===== config.mk =====
export PLATFORM = asap7
export DESIGN_NAME = seq_alu_div
export DESIGN_NICKNAME = d
export VERILOG_FILES = /design/src/rtl/seq_alu_pkg.sv /design/src/rtl/seq_alu_div_nrd_step.sv /design/src/rtl/seq_alu_div.sv
export SDC_FILE = /design/constraint.sdc
export NUM_CORES = 1
export LEC_CHECK = 0
export BUFFER_PORTS_ARGS = -buffer_cell BUFx2_ASAP7_75t_R
export CAP_MARGIN = 20
export CORE_MARGIN = 1.2
export CORE_UTILIZATION = 60
export CORNER = BC
export DETAILED_ROUTE_END_ITERATION = 16
export PLACE_DENSITY_LB_ADDON = 0.12
export SYNTH_ARGS = -nofsm -noshare
export SYNTH_HDL_FRONTEND = slang
export SYNTH_SLANG_ARGS = --single-unit

===== constraint.sdc =====
# times in ps, capacitances in fF
create_clock -name clk -period 650 [get_ports clk]
set_clock_uncertainty 15 [all_clocks]
set_input_delay 97.5 -clock clk [delete_from_list [all_inputs] [get_ports clk]]
set_output_delay 97.5 -clock clk [all_outputs]
set_load 10 [all_outputs]

===== src/rtl/seq_alu_pkg.sv =====
// Shared types for the sequential ALU/divider: op codes, FSM states and a
// ceiling-log2 helper used to size the division iteration counter.
package seq_alu_pkg;

  typedef enum logic [2:0] {
    OP_ADD  = 3'b000,
    OP_SUB  = 3'b001,
    OP_AND  = 3'b010,
    OP_XOR  = 3'b011,
    OP_SHR  = 3'b100,
    OP_SHL  = 3'b101,
    OP_DIV  = 3'b110,
    OP_RSVD = 3'b111
  } op_e;

  typedef enum logic [1:0] {
    S_IDLE = 2'd0,
    S_ITER = 2'd1,
    S_FIX  = 2'd2,
    S_HOLD = 2'd3
  } state_e;

  function automatic int clog2(input int value);
    int res;
    int v;
    res = 0;
    v   = value - 1;
    while (v > 0) begin
      res++;
      v = v >> 1;
    end
    return res;
  endfunction

endpackage


===== src/rtl/seq_alu_div_nrd_step.sv =====
// One combinational non-restoring division iteration: shift {P,Q} left by one,
// then subtract or add the divisor depending on the sign of the shifted P.
module nrd_step #(
  parameter int WIDTH = 8
) (
  input  logic signed [WIDTH:0]   p_i,
  input  logic        [WIDTH-1:0] q_i,
  input  logic        [WIDTH-1:0] b_i,
  output logic signed [WIDTH:0]   p_o,
  output logic        [WIDTH-1:0] q_o
);

  logic signed [WIDTH:0]   p_sh;
  logic signed [WIDTH:0]   b_ext;
  logic        [WIDTH-1:0] q_sh;

  always_comb begin
    p_sh  = $signed({p_i[WIDTH-1:0], q_i[WIDTH-1]});
    q_sh  = {q_i[WIDTH-2:0], 1'b0};
    b_ext = $signed({1'b0, b_i});
    p_o   = p_sh[WIDTH] ? (p_sh + b_ext) : (p_sh - b_ext);
    q_o   = {q_sh[WIDTH-1:1], ~p_o[WIDTH]};
  end

endmodule


===== src/rtl/seq_alu_div.sv =====
// Registered ALU with valid/ready handshake and optional multi-cycle unsigned
// non-restoring divider, compiled in when ALU_DIV_EN is defined.
module seq_alu_div
  import seq_alu_pkg::*;
#(
  parameter int WIDTH = 8
) (
  input  logic             clk,
  input  logic             rst_n,
  input  logic             in_valid,
  output logic             in_ready,
  input  logic [2:0]       op,
  input  logic [WIDTH-1:0] a,
  input  logic [WIDTH-1:0] b,
  output logic             out_valid,
  input  logic             out_ready,
  output logic [WIDTH-1:0] result,
  output logic [WIDTH-1:0] rem,
  output logic             co,
  output logic             z,
  output logic             n,
  output logic             dz,
  output logic             ill_op
);

  state_e           state_q, state_d;
  op_e              op_in;
  logic             accept;
  logic             div_go;
  logic [WIDTH:0]   sum;
  logic [WIDTH-1:0] result_q, result_d;
  logic             co_q, co_d;
  logic             z_q, z_d;
  logic             n_q, n_d;
  logic             ill_q, ill_d;

`ifdef ALU_DIV_EN
  localparam int CNT_W = clog2(WIDTH);

  logic [WIDTH-1:0]      rem_q, rem_d;
  logic                  dz_q, dz_d;
  logic [WIDTH-1:0]      b_q, b_d;
  logic [WIDTH-1:0]      q_q, q_d, q_step;
  logic signed [WIDTH:0] p_q, p_d, p_step, p_fix;
  logic [CNT_W-1:0]      cnt_q, cnt_d;
  logic                  cnt_last;

  nrd_step #(.WIDTH(WIDTH)) u_nrd_step (
    .p_i (p_q),
    .q_i (q_q),
    .b_i (b_q),
    .p_o (p_step),
    .q_o (q_step)
  );

  assign cnt_last = (cnt_q == CNT_W'(WIDTH - 1));
  assign div_go   = (op_in == OP_DIV) && (b != '0);
  assign rem      = rem_q;
  assign dz       = dz_q;
`else
  assign div_go   = 1'b0;
  assign rem      = '0;
  assign dz       = 1'b0;
`endif

  assign op_in  = op_e'(op);
  assign accept = in_valid && in_ready;

  // FSM: state register
  always_ff @(posedge clk or negedge rst_n) begin
    if (!rst_n) state_q <= S_IDLE;
    else        state_q <= state_d;
  end

  // FSM: next state
  always_comb begin
    state_d = state_q;
    case (state_q)
      S_IDLE: if (in_valid) state_d = div_go ? S_ITER : S_HOLD;
`ifdef ALU_DIV_EN
      S_ITER: if (cnt_last) state_d = S_FIX;
      S_FIX:  state_d = S_HOLD;
`endif
      S_HOLD: if (out_ready) state_d = S_IDLE;
      default: state_d = S_IDLE;
    endcase
  end

  // FSM: outputs
  always_comb begin
    in_ready  = (state_q == S_IDLE);
    out_valid = (state_q == S_HOLD);
  end

  // Result and flag capture: single-cycle ops on accept, DIV on the FIX cycle
  always_comb begin
    result_d = result_q;
    co_d     = co_q;
    ill_d    = ill_q;
    sum      = '0;
`ifdef ALU_DIV_EN
    rem_d    = rem_q;
    dz_d     = dz_q;
`endif
    if (accept) begin
      result_d = '0;
      co_d     = 1'b0;
      ill_d    = 1'b0;
`ifdef ALU_DIV_EN
      rem_d    = '0;
      dz_d     = 1'b0;
`endif
      case (op_in)
        OP_ADD: begin
          sum = {1'b0, a} + {1'b0, b};
          {co_d, result_d} = sum;
        end
        OP_SUB: begin
          sum = {1'b0, a} + {1'b0, ~b} + (WIDTH + 1)'(1);
          {co_d, result_d} = sum;
        end
        OP_AND: result_d = a & b;
        OP_XOR: result_d = a ^ b;
        OP_SHR: begin
          result_d = a >> 1;
          co_d     = a[0];
        end
        OP_SHL: begin
          result_d = a << 1;
          co_d     = a[WIDTH-1];
        end
`ifdef ALU_DIV_EN
        OP_DIV: begin
          if (b == '0) begin
            result_d = '1;
            rem_d    = a;
            dz_d     = 1'b1;
          end
        end
`endif
        default: ill_d = 1'b1;
      endcase
    end
`ifdef ALU_DIV_EN
    else if (state_q == S_FIX) begin
      result_d = q_q;
      rem_d    = p_fix[WIDTH-1:0];
      co_d     = 1'b0;
    end
`endif
    z_d = (result_d == '0);
    n_d = result_d[WIDTH-1];
  end

  always_ff @(posedge clk or negedge rst_n) begin
    if (!rst_n) begin
      result_q <= '0;
      co_q     <= 1'b0;
      z_q      <= 1'b0;
      n_q      <= 1'b0;
      ill_q    <= 1'b0;
    end else begin
      result_q <= result_d;
      co_q     <= co_d;
      z_q      <= z_d;
      n_q      <= n_d;
      ill_q    <= ill_d;
    end
  end

`ifdef ALU_DIV_EN
  // Divider iteration state; P/Q/b carry no reset since the counter and FSM gate their use
  always_comb begin
    p_d   = p_q;
    q_d   = q_q;
    b_d   = b_q;
    cnt_d = cnt_q;
    if (accept) begin
      p_d   = '0;
      q_d   = a;
      b_d   = b;
      cnt_d = '0;
    end else if (state_q == S_ITER) begin
      p_d   = p_step;
      q_d   = q_step;
      cnt_d = cnt_q + CNT_W'(1);
    end
    p_fix = p_q[WIDTH] ? (p_q + $signed({1'b0, b_q})) : p_q;
  end

  always_ff @(posedge clk) begin
    p_q <= p_d;
    q_q <= q_d;
    b_q <= b_d;
  end

  always_ff @(posedge clk or negedge rst_n) begin
    if (!rst_n) begin
      cnt_q <= '0;
      rem_q <= '0;
      dz_q  <= 1'b0;
    end else begin
      cnt_q <= cnt_d;
      rem_q <= rem_d;
      dz_q  <= dz_d;
    end
  end
`endif

  assign result = result_q;
  assign co     = co_q;
  assign z      = z_q;
  assign n      = n_q;
  assign ill_op = ill_q;

endmodule


==> impl_metrics.prom, run 1 <==
# TYPE chip_impl_metric gauge
chip_impl_info{name="netlist_top_cells_count",value="INVx1, AND2x2, BUFx2, DFFASRHQNx1"} 1
chip_impl_metric{name="final_layout_size_suffix_gt1_share",unit="%"} 41.31
chip_impl_metric{name="die_w",unit="µm"} 8.995
chip_impl_info{name="critPathLaunchType",value="input pin"} 1
chip_impl_metric{name="grt_pass1_wl",unit="µm"} 833
chip_impl_metric{name="worstSkewPairLatency",unit="ps"} 30
chip_impl_metric{name="area_growth",unit="%"} 12.68
chip_impl_metric{name="slew_viol_final",unit=""} 0
chip_impl_metric{name="synth_largest_type_area_fraction",unit="%"} 17.43
chip_impl_metric{name="synth_async_sr_flop_share",unit="%"} 100.0
chip_impl_metric{name="synth-seq-area-share",unit="%"} 17.43
chip_impl_metric{name="routabilityCongestion",unit=""} 0.5162
chip_impl_metric{name="dpl.hpwl",unit="µm"} 427.6
chip_impl_metric{name="power.density",unit="nW/µm²"} 5626
chip_impl_metric{name="avgRoutedWirePerCell",unit="µm"} 1.669
chip_impl_metric{name="post_cts_hold_buffer_count",unit=""} 0
chip_impl_metric{name="syn-instance-count",unit=""} 221
chip_impl_metric{name="clock_sink_count",unit=""} 12
chip_impl_info{name="outcome",value="complete, no violations"} 1
chip_impl_metric{name="report.power.total",unit="W"} 0.0001654
chip_impl_metric{name="grt_start_max_net_pins",unit=""} 22
chip_impl_metric{name="drtAntennaViolNets",unit=""} 0
chip_impl_metric{name="detailedRoute.firstIterationViolations",unit=""} 71
chip_impl_metric{name="synth.yosys.warnings",unit=""} 1
chip_impl_metric{name="hold_viol",unit=""} 0
chip_impl_metric{name="setup_viol",unit=""} 0
chip_impl_metric{name="grtUsageTotal",unit="%"} 7.873
chip_impl_metric{name="route.final.wire_length",unit="µm"} 509
chip_impl_metric{name="fp.dieH",unit="µm"} 8.995
chip_impl_info{name="worstSetupEndpointType",value="flip-flop"} 1
chip_impl_info{name="rsz0062_at_grt",value="false"} 1
chip_impl_info{name="tritoncts",value="done"} 1
chip_impl_metric{name="dr_total_vias",unit=""} 2030
chip_impl_info{name="crit_start",value="a[0]"} 1
chip_impl_metric{name="numPortBuffers",unit=""} 36
chip_impl_metric{name="top_level_ports",unit=""} 46
chip_impl_metric{name="count_of_inserted_antenna_diode_cells",unit=""} 0
chip_impl_info{name="timing.hold.worst.start",value="state_q[0]"} 1
chip_impl_info{name="r2r_start",value="state_q[0]"} 1
chip_impl_info{name="netlist.top_cell.by_area",value="DFFASRHQNx1"} 1
chip_impl_metric{name="numCtsBuffers",unit=""} 3
chip_impl_metric{name="total_leakage_power",unit="nW"} 16.50
chip_impl_metric{name="core.rowCount",unit=""} 23
chip_impl_metric{name="period_share",unit="%"} 64.34
chip_impl_metric{name="achievable-frequency",unit="MHz"} 2391
chip_impl_metric{name="crit_path_max_fanout",unit=""} 8
chip_impl_info{name="crit_type",value="input pin to flip-flop"} 1
chip_impl_metric{name="design_area",unit="µm²"} 29.41
chip_impl_metric{name="clock_path_buffers",unit=""} 2
chip_impl_metric{name="starting_density_of_the_core",unit="%"} 64.32
chip_impl_info{name="dominantRegCellSynth",value="DFFASRHQNx1"} 1
chip_impl_metric{name="cap_violations",unit=""} 0
chip_impl_metric{name="fp.dieArea",unit="µm²"} 80.91
chip_impl_metric{name="number_of_global_route_vias_before_repair",unit=""} 1836
chip_impl_metric{name="pre_antenna_drt_iters",unit=""} 3
chip_impl_metric{name="synth_seq_cells",unit=""} 12
chip_impl_metric{name="vias_per_cell",unit=""} 6.656
chip_impl_metric{name="critPathArrivalTime",unit="ps"} 419
chip_impl_metric{name="globalRoute.totalOverflow",unit=""} 0
chip_impl_metric{name="worst_hold_check_slack",unit="ps"} 30.84
chip_impl_metric{name="cts_resized",unit=""} 0
chip_impl_metric{name="synth.cell_area",unit="µm²"} 26.10
chip_impl_info{name="clock-root-buffer",value="BUFx2"} 1
chip_impl_metric{name="layout_min_cycle_time",unit="ps"} 418.2
chip_impl_metric{name="worstMarginPinSlew",unit="ps"} 130.8
chip_impl_metric{name="postCtsSetupRepairBufs",unit=""} 0
chip_impl_metric{name="post_synth_num_cell_types",unit=""} 44
chip_impl_metric{name="core-area",unit="µm²"} 40.58
chip_impl_metric{name="final_net_count",unit=""} 287
chip_impl_metric{name="placedInstanceArea",unit="µm²"} 29.01
chip_impl_metric{name="syn_area_per_cell",unit="µm²"} 0.1181
chip_impl_info{name="synthMostInstantiatedCell",value="INVx1"} 1
chip_impl_metric{name="worst_slew_margin_rel",unit="%"} 59.14
chip_impl_metric{name="tns",unit="ps"} 0
chip_impl_metric{name="cp.required",unit="ps"} 651
chip_impl_info{name="hp-class",value="flip-flop to flip-flop"} 1
chip_impl_metric{name="peakVddDrop",unit="V"} 0.001553
chip_impl_metric{name="cts_max_level",unit=""} 1
chip_impl_info{name="ys_top_cells_by_area",value="DFFASRHQNx1, INVx1, AND2x2"} 1
chip_impl_metric{name="drt_drc_violations_left",unit=""} 0
chip_impl_metric{name="path_clk_slew",unit="ps"} 16
where the power goes:
part	switching, W	total, W	internal [W]
combinational	0.0000666	0.000106	0.0000397
sequential	0.00000453	0.0000372	0.0000327
clock	0.00000883	0.0000219	0.0000131
total	0.0000800	0.000165	0.0000855
area by class of cell:
| cell class | instances | area (µm²) |
|---|---|---|
| Clock buffer | 4 | 0.3937 |
| Tie cell | 21 | 0.9185 |
| Tap cell | 46 | 1.341 |
| Inverter | 40 | 1.764 |
| Timing Repair Buffer | 36 | 2.624 |
| Multi-Input combinational cell | 146 | 17.82 |
| Fill cell | 256 | 11.17 |
| Sequential cell | 12 | 4.549 |
layout by cell type (no fill, tap or decap), types with 2 or more instances in the layout:
cell type,count
AO32x1,8
AOI211x1,2
AND2x2,17
TIELOx1,9
OA31x2,5
TIEHIx1,12
OR2x2,2
OR4x1,4
XOR2x2,6
OA21x2,6
NOR2x2,2
MAJx2,10
NAND2x1,8
BUFx2,39
XNOR2x2,6
OR3x1,9
AO22x1,4
NOR2x1,5
AO221x1,6
FAx1,4
INVx1,39
OA211x2,5
AND3x1,10
AO21x1,9
DFFASRHQNx1,12
AOI21x1,2
XNOR2x1,3
kinds of logic after synthesis:
group | share of synthesized area (%)
AO/OA/AOI/OAI | 27.21
XOR/XNOR | 9.385
adder cells (fa/ha/maj) | 8.156
buffers and inverters | 13.97
flip-flops | 17.43
other | 0.3352
AND/OR/NAND/NOR | 23.52
final timing paths:
path,slack [ps],cells after the start,end
worst max-delay path,232,17,z
worst min-delay path,31,1,state_q[0]
worst max register to register,391,6,z
worst min register to register,31,1,state_q[0]
max in group asynchronous,557,1,n
min in group asynchronous,52,1,ill_op
state kept, by name, summed over array words and instances (netlist names):
| name | cells |
|---|---|
| co | 1 |
| ill_op | 1 |
| state_q | 1 |
| z | 1 |
| result | 7 |
| n | 1 |
worst max-delay path: stages:
cell	delay (ps)
BUFx2	19
AND2x2	20
FAx1	15
INVx1	16
FAx1	18
INVx1	16
MAJx2	23
MAJx2	23
MAJx2	21
MAJx2	19
INVx1	8
FAx1	29
AO21x1	21
AOI21x1	11
AO22x1	18
OR3x1	16
AND5x2	26
routing by layer:
| layer | wire length [µm] | share of wire (%) | up-vias | track usage [%] |
|---|---|---|---|---|
| M1 | - | - | 797 | - |
| M2 | 182 | 36 | 1086 | 17.71 |
| M3 | 242 | 48 | 129 | 15.68 |
| M4 | 63 | 12 | 18 | 2.450 |
| M5 | 20 | 3.9 | 0 | 2.444 |
| M6 | 0 | 0 | 0 | 0 |
| M7 | 0 | 0 | - | 0 |
stage by stage:
stage,setup slack (ps),std cells,util (%)
6_report,231.8,305,72.48
5_1_grt,221.3,305,72.48
4_1_cts,232.1,305,72.48
3_5_place_dp,201.6,301,71.51
3_3_place_gp,206.0,301,71.51
2_1_floorplan,214.5,240,-
Note: power is estimated with default switching activity, not from simulation.
==> inputs of run 2 (changes only) <==
--- a/config.mk
+++ b/config.mk
@@ -8,7 +8,7 @@
 export BUFFER_PORTS_ARGS = -buffer_cell BUFx2_ASAP7_75t_R
 export CAP_MARGIN = 20
 export CORE_MARGIN = 1.2
-export CORE_UTILIZATION = 60
+export CORE_UTILIZATION = 56
 export CORNER = BC
 export DETAILED_ROUTE_END_ITERATION = 16
 export PLACE_DENSITY_LB_ADDON = 0.12
==> constraint.sdc (replaced) <==
# times in ps, capacitances in fF
create_clock -name clk -period 430 [get_ports clk]
set_clock_uncertainty 15 [all_clocks]
set_input_delay 64.5 -clock clk [delete_from_list [all_inputs] [get_ports clk]]
set_output_delay 64.5 -clock clk [all_outputs]
set_load 10 [all_outputs]
==> impl_metrics.prom, run 2 (synthesized netlist as in run 1, its figures left out) <==
# TYPE chip_impl_metric gauge
chip_impl_info{name="outcome",value="complete, no violations"} 1
chip_impl_info{name="worstSetupEndpointType",value="flip-flop"} 1
chip_impl_metric{name="count_of_inserted_antenna_diode_cells",unit=""} 0
chip_impl_metric{name="number_of_global_route_vias_before_repair",unit=""} 1846
chip_impl_metric{name="vias_per_cell",unit=""} 6.492
chip_impl_info{name="r2r_start",value="state_q[0]"} 1
chip_impl_metric{name="placed_cells_incl_taps",unit=""} 304
chip_impl_metric{name="cp.required",unit="ps"} 430
chip_impl_metric{name="clock_sink_count",unit=""} 12
chip_impl_metric{name="routabilityCongestion",unit=""} 0.5160
chip_impl_metric{name="core-area",unit="µm²"} 43.74
chip_impl_info{name="critical_path.most_common_cell",value="MAJx2"} 1
chip_impl_metric{name="worstMarginPinSlew",unit="ps"} 127.8
chip_impl_metric{name="slew_viol_final",unit=""} 0
chip_impl_metric{name="cap_violations",unit=""} 0
chip_impl_metric{name="detailedRoute.firstIterationViolations",unit=""} 54
chip_impl_metric{name="starting_density_of_the_core",unit="%"} 59.67
chip_impl_metric{name="largest_register_ff_count",unit=""} 7
chip_impl_metric{name="route.final.wire_length",unit="µm"} 510
chip_impl_metric{name="power.density",unit="nW/µm²"} 8112
chip_impl_info{name="layout_common_cells",value="INVx1, BUFx2, AND2x2"} 1
chip_impl_metric{name="clock_path_buffers",unit=""} 2
chip_impl_info{name="clock-root-buffer",value="BUFx2"} 1
chip_impl_metric{name="final_cell_count_no_fill",unit=""} 307
chip_impl_metric{name="avgRoutedWirePerCell",unit="µm"} 1.661
chip_impl_metric{name="top_level_ports",unit=""} 46
chip_impl_info{name="cpMaxStageDelayCell",value="FAx1"} 1
chip_impl_metric{name="grt_start_max_net_pins",unit=""} 22
chip_impl_metric{name="hold_viol",unit=""} 0
chip_impl_metric{name="numPortBuffers",unit=""} 36
chip_impl_metric{name="drt_drc_violations_left",unit=""} 0
chip_impl_metric{name="peakVddDrop",unit="V"} 0.001399
chip_impl_metric{name="pre_antenna_drt_iters",unit=""} 4
chip_impl_metric{name="layout_min_cycle_time",unit="ps"} 376.4
chip_impl_metric{name="dpl.hpwl",unit="µm"} 430
chip_impl_metric{name="cts_max_level",unit=""} 1
chip_impl_metric{name="period_share",unit="%"} 87.53
chip_impl_metric{name="numCtsBuffers",unit=""} 3
chip_impl_metric{name="core.rowCount",unit=""} 24
chip_impl_metric{name="cts_resized",unit=""} 0
chip_impl_metric{name="fp.dieH",unit="µm"} 9.226
chip_impl_metric{name="worstSkewPairLatency",unit="ps"} 29
chip_impl_info{name="rsz0062_at_grt",value="false"} 1
chip_impl_metric{name="post_cts_hold_buffer_count",unit=""} 0
chip_impl_metric{name="drtAntennaViolNets",unit=""} 0
chip_impl_metric{name="setup_viol",unit=""} 0
chip_impl_metric{name="die_w",unit="µm"} 9.226
chip_impl_metric{name="achievable-frequency",unit="MHz"} 2657
chip_impl_info{name="crit_path_cell_trace",value="BUFx2, AND2x2, FAx1, INVx1, FAx1, INVx1, MAJx2, MAJx2, MAJx2, MAJx2, INVx1, FAx1, AO21x1, AOI21x1, AO22x1, OR3x1, AND5x2"} 1
chip_impl_metric{name="final_layout_size_suffix_gt1_share",unit="%"} 41.31
chip_impl_metric{name="dr_total_vias",unit=""} 1993
chip_impl_metric{name="grtUsageTotal",unit="%"} 7.455
chip_impl_info{name="crit_start",value="b[0]"} 1
chip_impl_metric{name="postCtsSetupRepairBufs",unit=""} 0
chip_impl_metric{name="critPathArrivalTime",unit="ps"} 376
chip_impl_metric{name="max_stage_delay",unit="ps"} 29
chip_impl_metric{name="worst_slew_margin_rel",unit="%"} 60.07
chip_impl_info{name="hp-class",value="input pin to asynchronous set/reset pin"} 1
chip_impl_metric{name="total_leakage_power",unit="nW"} 16.42
chip_impl_info{name="critPathLaunchType",value="input pin"} 1
chip_impl_metric{name="globalRoute.totalOverflow",unit=""} 0
chip_impl_info{name="tritoncts",value="done"} 1
chip_impl_metric{name="crit_path_max_fanout",unit=""} 4
chip_impl_metric{name="final_net_count",unit=""} 288
chip_impl_metric{name="grt_pass1_wl",unit="µm"} 848
chip_impl_info{name="crit_type",value="input pin to flip-flop"} 1
chip_impl_metric{name="path_clk_slew",unit="ps"} 14
chip_impl_metric{name="fp.dieArea",unit="µm²"} 85.12
chip_impl_metric{name="area_growth",unit="%"} 12.57
chip_impl_metric{name="tns",unit="ps"} 0
run 2: cell count changes in the layout (fill, tap and decap cells not counted):
cell and delta:
BUFx3 +1, BUFx8 -1
run 2: cell type report:
class                   count  area, µm²
clock buffers               3     0.2187
inverters                  40      1.764
repair buffers             37      2.712
tie cells                  21     0.9185
flip-flops and latches     12      4.549
fillers                   285      14.36
well taps                  48      1.400
multi-input cells         146      17.82
run 2: worst max-delay path: cells and delay by family:
family	cells	cell delay, ps
fa+ha+maj	7	148
simple gates	3	59
buf+inv	4	54
compound gates	3	50
run 2: power by group:
group          internal, W  switching [W]  leakage (nW)
clock           0.00000941      0.0000117         0.130
sequential       0.0000495     0.00000674          1.40
combinational    0.0000602       0.000101          14.9
total             0.000119       0.000119          16.4
run 2: metrics by stage:
step                      setup WS [ps]  hold slack [ps]  util (%)  area, µm²  total power (W)
after floorplan                   27.52            32.60         -      26.93        0.0001941
after CTS                         54.48            21.02     67.17      29.38        0.0002391
after global placement            27.07            30.37     66.67      29.16        0.0002173
final                             53.63            20.74     67.17      29.38        0.0002383
after detailed placement          24.13            30.56     66.67      29.16        0.0002182
after global routing              44.09            20.65     67.17      29.38        0.0002473
run 2: final timing paths:
kind	cells after the start	to	slack, ps
max reg2reg	6	z	174
max	17	z	54
min	1	result[1]	21
min in group clk	2	state_q[0]	25
max in group asynchronous	1	result[5]	369
min reg2reg	1	state_q[0]	31
run 2: per-layer routing:
metal  up-vias  wire, µm  global-route usage [%]  part of all wire [%]
M2        1066       208                   17.26                    41
M1         799         -                       -                     -
M4          20        41                   2.220                   8.0
M6           0         0                       0                     0
M7           -         0                       0                     0
M5           0        21                   2.651                   4.1
M3         108       238                   14.07                    47
